File: src/rtl/keypad_emulator.sv
// Emulates one 4x4 matrix key per command: close, bounce, hold, bounce, open.
// Bounce phases exist only when KEYPAD_EMULATOR_BOUNCE_EN is defined.
module keypad_emulator #(
  parameter int BOUNCE_TICKS = 8,
  parameter int ROW_LATENCY  = 1
) (
  input  logic        clk,
  input  logic        rst,
  input  logic        cmd_valid,
  output logic        cmd_ready,
  input  logic [3:0]  cmd_key,
  input  logic [15:0] cmd_hold,
  input  logic [3:0]  keypad_col_in,
  output logic [3:0]  keypad_row_out,
  output logic        busy,
  output logic        done,
  output logic [2:0]  dbg_state
);

  if (BOUNCE_TICKS < 1 || BOUNCE_TICKS > 255 || ROW_LATENCY != 1) begin : g_param_check
    $error("keypad_emulator: unsupported BOUNCE_TICKS or ROW_LATENCY");
  end

`ifdef KEYPAD_EMULATOR_BOUNCE_EN
  typedef enum logic [2:0] {
    S_IDLE           = 3'd0,
    S_PRESS_BOUNCE   = 3'd1,
    S_HOLD           = 3'd2,
    S_RELEASE_BOUNCE = 3'd3,
    S_DONE           = 3'd4
  } state_t;
  localparam logic [15:0] BOUNCE_LAST = 16'(BOUNCE_TICKS - 1);
`else
  typedef enum logic [2:0] {
    S_IDLE = 3'd0,
    S_HOLD = 3'd2,
    S_DONE = 3'd4
  } state_t;
`endif

  state_t      state_q, state_d;
  logic [15:0] cnt_q, cnt_d;
  logic [15:0] hold_q, hold_d;
  logic [3:0]  key_q, key_d;
  logic [3:0]  row_q, row_d;
  logic        busy_q, done_q, ready_q;
  logic        contact;

  // Handshake: a command transfers on a rising edge where cmd_valid && cmd_ready;
  // cmd_ready is high only in IDLE, so offers made while busy are simply ignored.
  always_comb begin
    state_d = state_q;
    cnt_d   = cnt_q + 16'd1;
    hold_d  = hold_q;
    key_d   = key_q;
    contact = 1'b0;
    case (state_q)
      S_IDLE: begin
        cnt_d = '0;
        if (cmd_valid) begin
          key_d  = cmd_key;
          hold_d = (cmd_hold == 16'd0) ? 16'd1 : cmd_hold;
`ifdef KEYPAD_EMULATOR_BOUNCE_EN
          state_d = S_PRESS_BOUNCE;
`else
          state_d = S_HOLD;
`endif
        end
      end
`ifdef KEYPAD_EMULATOR_BOUNCE_EN
      S_PRESS_BOUNCE: begin
        contact = ~cnt_q[0];
        if (cnt_q == BOUNCE_LAST) begin
          state_d = S_HOLD;
          cnt_d   = '0;
        end
      end
      S_RELEASE_BOUNCE: begin
        contact = ~cnt_q[0];
        if (cnt_q == BOUNCE_LAST) begin
          state_d = S_DONE;
          cnt_d   = '0;
        end
      end
`endif
      S_HOLD: begin
        contact = 1'b1;
        if (cnt_q == hold_q - 16'd1) begin
`ifdef KEYPAD_EMULATOR_BOUNCE_EN
          state_d = S_RELEASE_BOUNCE;
`else
          state_d = S_DONE;
`endif
          cnt_d = '0;
        end
      end
      S_DONE: begin
        state_d = S_IDLE;
        cnt_d   = '0;
      end
      default: begin
        state_d = S_IDLE;
        cnt_d   = '0;
      end
    endcase
    // Only the key's own column is tested; other driven columns are irrelevant.
    row_d = (contact && keypad_col_in[key_q[1:0]]) ? (4'b0001 << key_q[3:2]) : 4'b0000;
  end

  always_ff @(posedge clk) begin
    if (rst) begin
      state_q <= S_IDLE;
      cnt_q   <= '0;
      hold_q  <= '0;
      key_q   <= '0;
      row_q   <= '0;
      busy_q  <= 1'b0;
      done_q  <= 1'b0;
      ready_q <= 1'b1;
    end else begin
      state_q <= state_d;
      cnt_q   <= cnt_d;
      hold_q  <= hold_d;
      key_q   <= key_d;
      row_q   <= row_d;
      busy_q  <= (state_d != S_IDLE);
      done_q  <= (state_d == S_DONE);
      ready_q <= (state_d == S_IDLE);
    end
  end

  assign keypad_row_out = row_q;
  assign busy           = busy_q;
  assign done           = done_q;
  assign cmd_ready      = ready_q;
  assign dbg_state      = state_q;

endmodule

File: config.mk
export PLATFORM = asap7
export DESIGN_NAME = keypad_emulator
export DESIGN_NICKNAME = d
export VERILOG_FILES = /design/src/rtl/keypad_emulator.sv
export SDC_FILE = /design/constraint.sdc
export NUM_CORES = 1
export LEC_CHECK = 0
export BUFFER_PORTS_ARGS = -buffer_cell BUFx2_ASAP7_75t_R
export CAP_MARGIN = 10
export CORE_ASPECT_RATIO = 0.5
export CORE_MARGIN = 3
export CORE_UTILIZATION = 30
export CORNER = BC
export CTS_CLUSTER_DIAMETER = 40
export DETAILED_ROUTE_END_ITERATION = 6
export PLACE_DENSITY_LB_ADDON = 0.05
export SYNTH_ARGS = -nofsm -noshare
export SYNTH_HDL_FRONTEND = slang
export SYNTH_SLANG_ARGS = --single-unit
File: constraint.sdc
# times in ps, capacitances in fF
create_clock -name clk -period 350 [get_ports clk]
set_input_delay 52.5 -clock clk [delete_from_list [all_inputs] [get_ports clk]]
set_output_delay 52.5 -clock clk [all_outputs]
set_load 0.5 [all_outputs]
==> impl_metrics.ini, run 1 <==
[run_status]
status = finished clean

[floorplanning]
io_pins = 37
die-area_um2 = 279
start_util_pct = 31.8
die_w_um = 20.8
rows = 26
die_height_um = 13.4
coreArea_um2 = 103

[timing]
finalCriticalPeriod_ps = 300
timing.fmax_mhz = 3340
finalClockSkew_ps = 2.55
post-route-period-util_pct = 85.6
tightest_slew_ps = 133
slew_headroom_pct = 58.3
fin_tns_setup_ps = 0
worst_slack_ps = 50.4
setup_violations = 0
hold_viol = 0
slew_violations = 0
rsz0062_at_grt = false
timing.hold.ws_ps = 26.5

[clocking]
cts_tree = built
h-tree-depth = 2
cts_setup_buffers = 0
cts.sinks = 44
insertion_delay_ps = 43
numCtsBuffers = 5
cts_resized = 0
cts_root_buf = BUFx4
cts_buffer_depth = 2
cts_hold_buf = 0
cts.clk_slew.worst_paths_ps = 20

[setup_path]
reg2reg_depth = 7
crit_path_start = cnt_q[0]
r2r_setup_slack_ps = 50
worstPathCellList = OR4x2, OR4x2, OR4x2, OR4x2, OR3x1, XOR2x2, AND3x2
endpoint = cnt_q[15]
worstPathRequired_ps = 386
worstSetupPathType = reg -> reg
regToRegStartpoint = cnt_q[0]
cp.arrival_ps = 336
crit_top_cell = OR4x2
r2r-end = cnt_q[15]
end_kind = flop
crit_path_max_fanout = 7
critPathSlowestCell = DFFHQNx1
slowest_delay_ps = 56
start_kind = flop

[global_route]
gr-total-overflow = 0
grt_pass1_wl_mm = 1.10
first_global_vias = 2088
grt.total_usage_pct = 3.12
grt_max_degree = 23

[synth]
yosys_most_used_dff = DFFHQNx1
synth-async-reset-ratio_pct = 0
syn_inst = 248
synth_seq_cells = 44
yosysWarnings = 1
yosysUniqueCellTypes = 29
syn_nets = 275
seq_area_frac_synth_pct = 39.0
netlist_area_um2 = 32.9
avgSynthCellArea_um2 = 0.133

[pwr]
vdd_drop_max_mv = 3.55
power_density_mw_per_mm2 = 11900
power.leakage_nw = 23.4
fin_total_pwr_mw = 0.442

[placement]
gp_congestion = 0.528
dp_slack_ps = 48.0
io_buffers = 35
dpl.cell_count = 322
dpl-instance-area_um2 = 36.0
hpwlAfterDp_um = 554

[finish]
final_nets = 304
diodes = 0
final_core_util_pct = 35.9
final_cell_area_um2 = 37.2
layout-drive-gt1-share_pct = 39.0
layout.cells.non_filler = 329
syn2layout_area_growth_pct = 12.9

[routing]
wl_um = 715
drcViolationCount = 0
ant_nets = 0
via_per_inst = 6.78
vias = 2229
wl_per_cell_um = 2.17
wl_m4_um = 62
wl_m2_um = 348
wl_m3_um = 265
firstDrtPassIters = 4
drtIter0Drc = 50

[run]
cap_viol_max_count = 0

[min_path]
hold_path_class = in -> reg
==> critical path, delay by kind of cell (launching register included) <==
kind | cells | cell delay (ps)
simple gates | 6 | 208
flops | 1 | 56
xor+xnor | 1 | 26
==> how the worst min path moves through the flow <==
stage                           from           endpoint  slack [ps]  depth (start not counted)
after floorplan             key_q[2]  keypad_row_out[2]          42                          1
final                            rst          hold_q[0]          26                          3
after global routing      cmd_key[0]           key_q[0]          25                          2
after CTS                        rst          hold_q[0]          25                          3
after detailed placement    key_q[2]  keypad_row_out[0]          44                          1
after global placement      key_q[3]  keypad_row_out[3]          44                          1
==> layer usage <==
metal,GRT usage [%],part of all wire [%],vias up
M6,0,0,0
M5,1.27,5.3,0
M3,4.60,37,89
M1,-,-,914
M7,0,0,-
M2,7.84,49,1204
M4,1.65,8.7,22
==> layout make-up <==
cell class              count  area, um^2
fillers                   500        66.3
multi-input cells         164        17.9
flip-flops and latches     44        12.8
repair buffers             36        2.64
well taps                  52        1.52
clock buffers               7        1.18
inverters                  25        1.09
tie cells                   1      0.0437
==> state kept, by name, summed over array words and instances, names as in the netlist <==
name            flops
cnt_q              16
dbg_state           2
keypad_row_out      4
key_q               4
cmd_ready           1
hold_q             16
busy                1
==> where the power goes <==
part / switching (mW) / internal (mW) / total [mW]
clock network: 0.0662 / 0.0915 / 0.158
logic: 0.0316 / 0.0430 / 0.0747
registers: 0.0116 / 0.198 / 0.210
total: 0.109 / 0.333 / 0.442
==> synthesized netlist by cell type (4+ instances only) <==
cell type  instances  area, um^2
AO21x1             6       0.525
OR3x1              7       0.612
DFFHQNx1          44        12.8
OA211x2           23        2.68
AND3x1            16        1.40
INVx1             25        1.09
NAND2x1           30        2.62
XOR2x2            11        1.76
NOR2x1            12        1.05
XNOR2x2           11        1.76
AND2x2             5       0.437
BUFx2             13       0.948
OR4x2              4       0.467
OAI21x1            4       0.467
AND5x1             4       0.467
AND4x1             8       0.816
AND4x2             5       0.583
==> layout by cell type (no fill, tap or decap) <==
| cell type | Yosys | routed |
|---|---|---|
| OR3x4 | 3 | 3 |
| BUFx24 | 0 | 1 |
| AO221x1 | 1 | 1 |
| AO21x1 | 6 | 6 |
| AO32x1 | 1 | 1 |
| NAND3x1 | 2 | 2 |
| NOR2x1 | 12 | 12 |
| OAI21x1 | 4 | 4 |
| OR5x1 | 3 | 3 |
| INVx1 | 25 | 25 |
| XOR2x2 | 11 | 11 |
| AND2x2 | 5 | 5 |
| BUFx4 | 0 | 5 |
| AND5x1 | 4 | 4 |
| BUFx2 | 13 | 35 |
| BUFx3 | 0 | 1 |
| BUFx12 | 0 | 1 |
| OR4x1 | 3 | 3 |
| AND4x2 | 5 | 5 |
| OR2x2 | 2 | 2 |
| OR4x2 | 4 | 4 |
| XNOR2x2 | 11 | 11 |
| AND4x1 | 8 | 8 |
| NAND2x1 | 30 | 30 |
| AND3x2 | 1 | 1 |
| NOR3x1 | 1 | 1 |
| TIELOx1 | 1 | 1 |
| DFFHQNx1 | 44 | 44 |
| OA211x2 | 23 | 23 |
| AND3x1 | 16 | 16 |
| AOI22x1 | 1 | 1 |
| OR3x1 | 7 | 7 |
==> logic make-up after synthesis <==
kind of cell           after synthesis  synth area share (%)
AND/OR/NAND/NOR                    106                  31.2
flip-flops                          44                  39.0
buffers and inverters               39                  6.64
AO/OA/AOI/OAI                       36                  12.4
XOR/XNOR                            22                  10.7
other                                1                 0.133
No activity file was read; power rests on OpenSTA's default activity.
==> run 2, diff against run 1 <==
CELL_PAD_IN_SITES_DETAIL_PLACEMENT = 0   (was not set)
CELL_PAD_IN_SITES_GLOBAL_PLACEMENT = 1   (was not set)
==> run 2 against run 1 <==
Die area stayed put. Final cell count stayed put. Core utilization is 0.51 points lower. Clock power is 35% lower. Critical path type unchanged. Combinational power hardly changed.
==> impl_metrics.ini, run 2 (synthesis gave the netlist of run 1 again) <==
[finish]
ff_latch_area_um2 = 12.8
final_nets = 304
final_common_cell = DFFHQNx1
layout-drive-gt1-share_pct = 39.0
top_regs = cnt_q: 16 flops, hold_q: 16 flops
multi_input_area_um2 = 17.9
mostFrequentLayoutCells = DFFHQNx1 (44), BUFx2 (35), NAND2x1 (30)
nFillCells = 483
layout.cells.non_filler = 329
diodes = 0
syn2layout_area_growth_pct = 11.3

[min_path]
whs_path_depth = 2
hold_path_class = in -> reg
hp-start = cmd_key[1]
min_delay_worst_endpoint = key_q[1]

[floorplanning]
die-area_um2 = 279
die_w_um = 20.8
start_util_pct = 31.8
die_height_um = 13.4
rows = 26
io_pins = 37
coreArea_um2 = 103

[setup_path]
r2r-end = cnt_q[15]
crit_path_max_fanout = 7
start_kind = flop
r2r_setup_slack_ps = 50
crit_top_cell = OR4x2
end_kind = flop
worstPathCellList = OR4x2, OR4x2, OR4x2, OR4x2, OR3x1, XOR2x2, AND3x2
worstPathRequired_ps = 385
critPathBufInv = 0
critPathSlowestCell = DFFHQNx1
cp.arrival_ps = 335
reg2reg_depth = 7
worstSetupPathType = reg -> reg
cp_top_family = simple AND/OR/NAND/NOR gates
slowest_delay_ps = 57
regToRegStartpoint = cnt_q[0]

[routing]
drcViolationCount = 0
vias = 2184
ant_nets = 0
drtIter0Drc = 56
wl_per_cell_um = 2.19
wl_um = 720
via_per_inst = 6.64
firstDrtPassIters = 4

[clocking]
cts_resized = 0
cts_root_buf = BUFx4
cts_buffer_depth = 2
cts_tree = built
insertion_delay_ps = 44
cts_hold_buf = 0
numCtsBuffers = 5
cts_setup_buffers = 0
cts.clk_slew.worst_paths_ps = 21
cts.sinks = 44
h-tree-depth = 2

[pwr]
power_density_mw_per_mm2 = 10600
vdd_drop_max_mv = 2.07
power.leakage_nw = 22.8

[placement]
dpl.cell_count = 322
gp_congestion = 0.520
hpwlAfterDp_um = 561
io_buffers = 35

[global_route]
first_global_vias = 1960
grt_max_degree = 42
grt.total_usage_pct = 3.15
gr-total-overflow = 0
grt_pass1_wl_mm = 1.08

[timing]
hold_viol = 0
finalClockSkew_ps = 3.28
rsz0062_at_grt = false
timing.fmax_mhz = 3330
tightest_slew_ps = 106
fin_tns_setup_ps = 0
finalCriticalPeriod_ps = 300
slew_headroom_pct = 66.8
slew_violations = 0
post-route-period-util_pct = 85.7
setup_violations = 0

[run_status]
status = finished clean

[run]
cap_viol_max_count = 0
## run 2: cell count changes in the layout (fill, tap and decap cells not counted)
cell / delta
BUFx24: -1
INVx3: +2
BUFx12: -1
## run 2: report_power, final
part / switching [mW] / leakage (nW) / internal, mW / total (mW)
combinational: 0.0316 / 15.2 / 0.0431 / 0.0747
sequential: 0.0115 / 7.14 / 0.198 / 0.210
clock: 0.0653 / 0.478 / 0.0376 / 0.103
## run 2: worst max-delay path by stage
stage / startpoint / end / slack (ps) / depth (start not counted)
after floorplan: cnt_q[2] / cnt_q[15] / 62 / 7
after detailed placement: cnt_q[0] / cnt_q[15] / 48 / 7
after global placement: cnt_q[0] / cnt_q[15] / 51 / 7
final: cnt_q[0] / cnt_q[15] / 50 / 7
after global routing: cnt_q[0] / cnt_q[15] / 43 / 7
after CTS: cnt_q[0] / cnt_q[15] / 51 / 7
## run 2: routing by layer
layer	up-vias	GRT usage, %	wire (um)
M1	914	-	-
M2	1167	8.31	374
M3	82	4.37	244
M7	-	0	0
M5	0	1.43	46
M4	21	1.47	54
M6	0	0	0
## run 2: area by class of cell
class | count | area share, %
Inverter | 25 | 2.98
Clock inverter | 2 | 0.398
Tap cell | 52 | 4.14
Sequential cell | 44 | 35.0
Clock buffer | 5 | 1.39
Tie cell | 1 | 0.119
Timing Repair Buffer | 36 | 7.20
Multi-Input combinational cell | 164 | 48.8
## run 2: worst reg2reg max path, stage by stage (launching register included)
cell and delay, ps:
DFFHQNx1 57, OR4x2 45, OR4x2 40, OR4x2 40
OR4x2 38, OR3x1 26, XOR2x2 26, AND3x2 20
## run 2: metrics by stage
step / utilization, % / total power [mW] / instance area (um^2) / setup slack (ps) / hold WS, ps
after global routing: 35.4 / 0.399 / 36.7 / 42.6 / 24.8
final: 35.4 / 0.388 / 36.7 / 49.9 / 26.5
after detailed placement: 34.8 / 0.292 / 36.0 / 48.0 / 43.9
after floorplan: - / 0.278 / 32.9 / 61.9 / 41.6
after CTS: 35.4 / 0.389 / 36.7 / 50.6 / 25.6
after global placement: 34.8 / 0.291 / 36.0 / 50.5 / 44.2
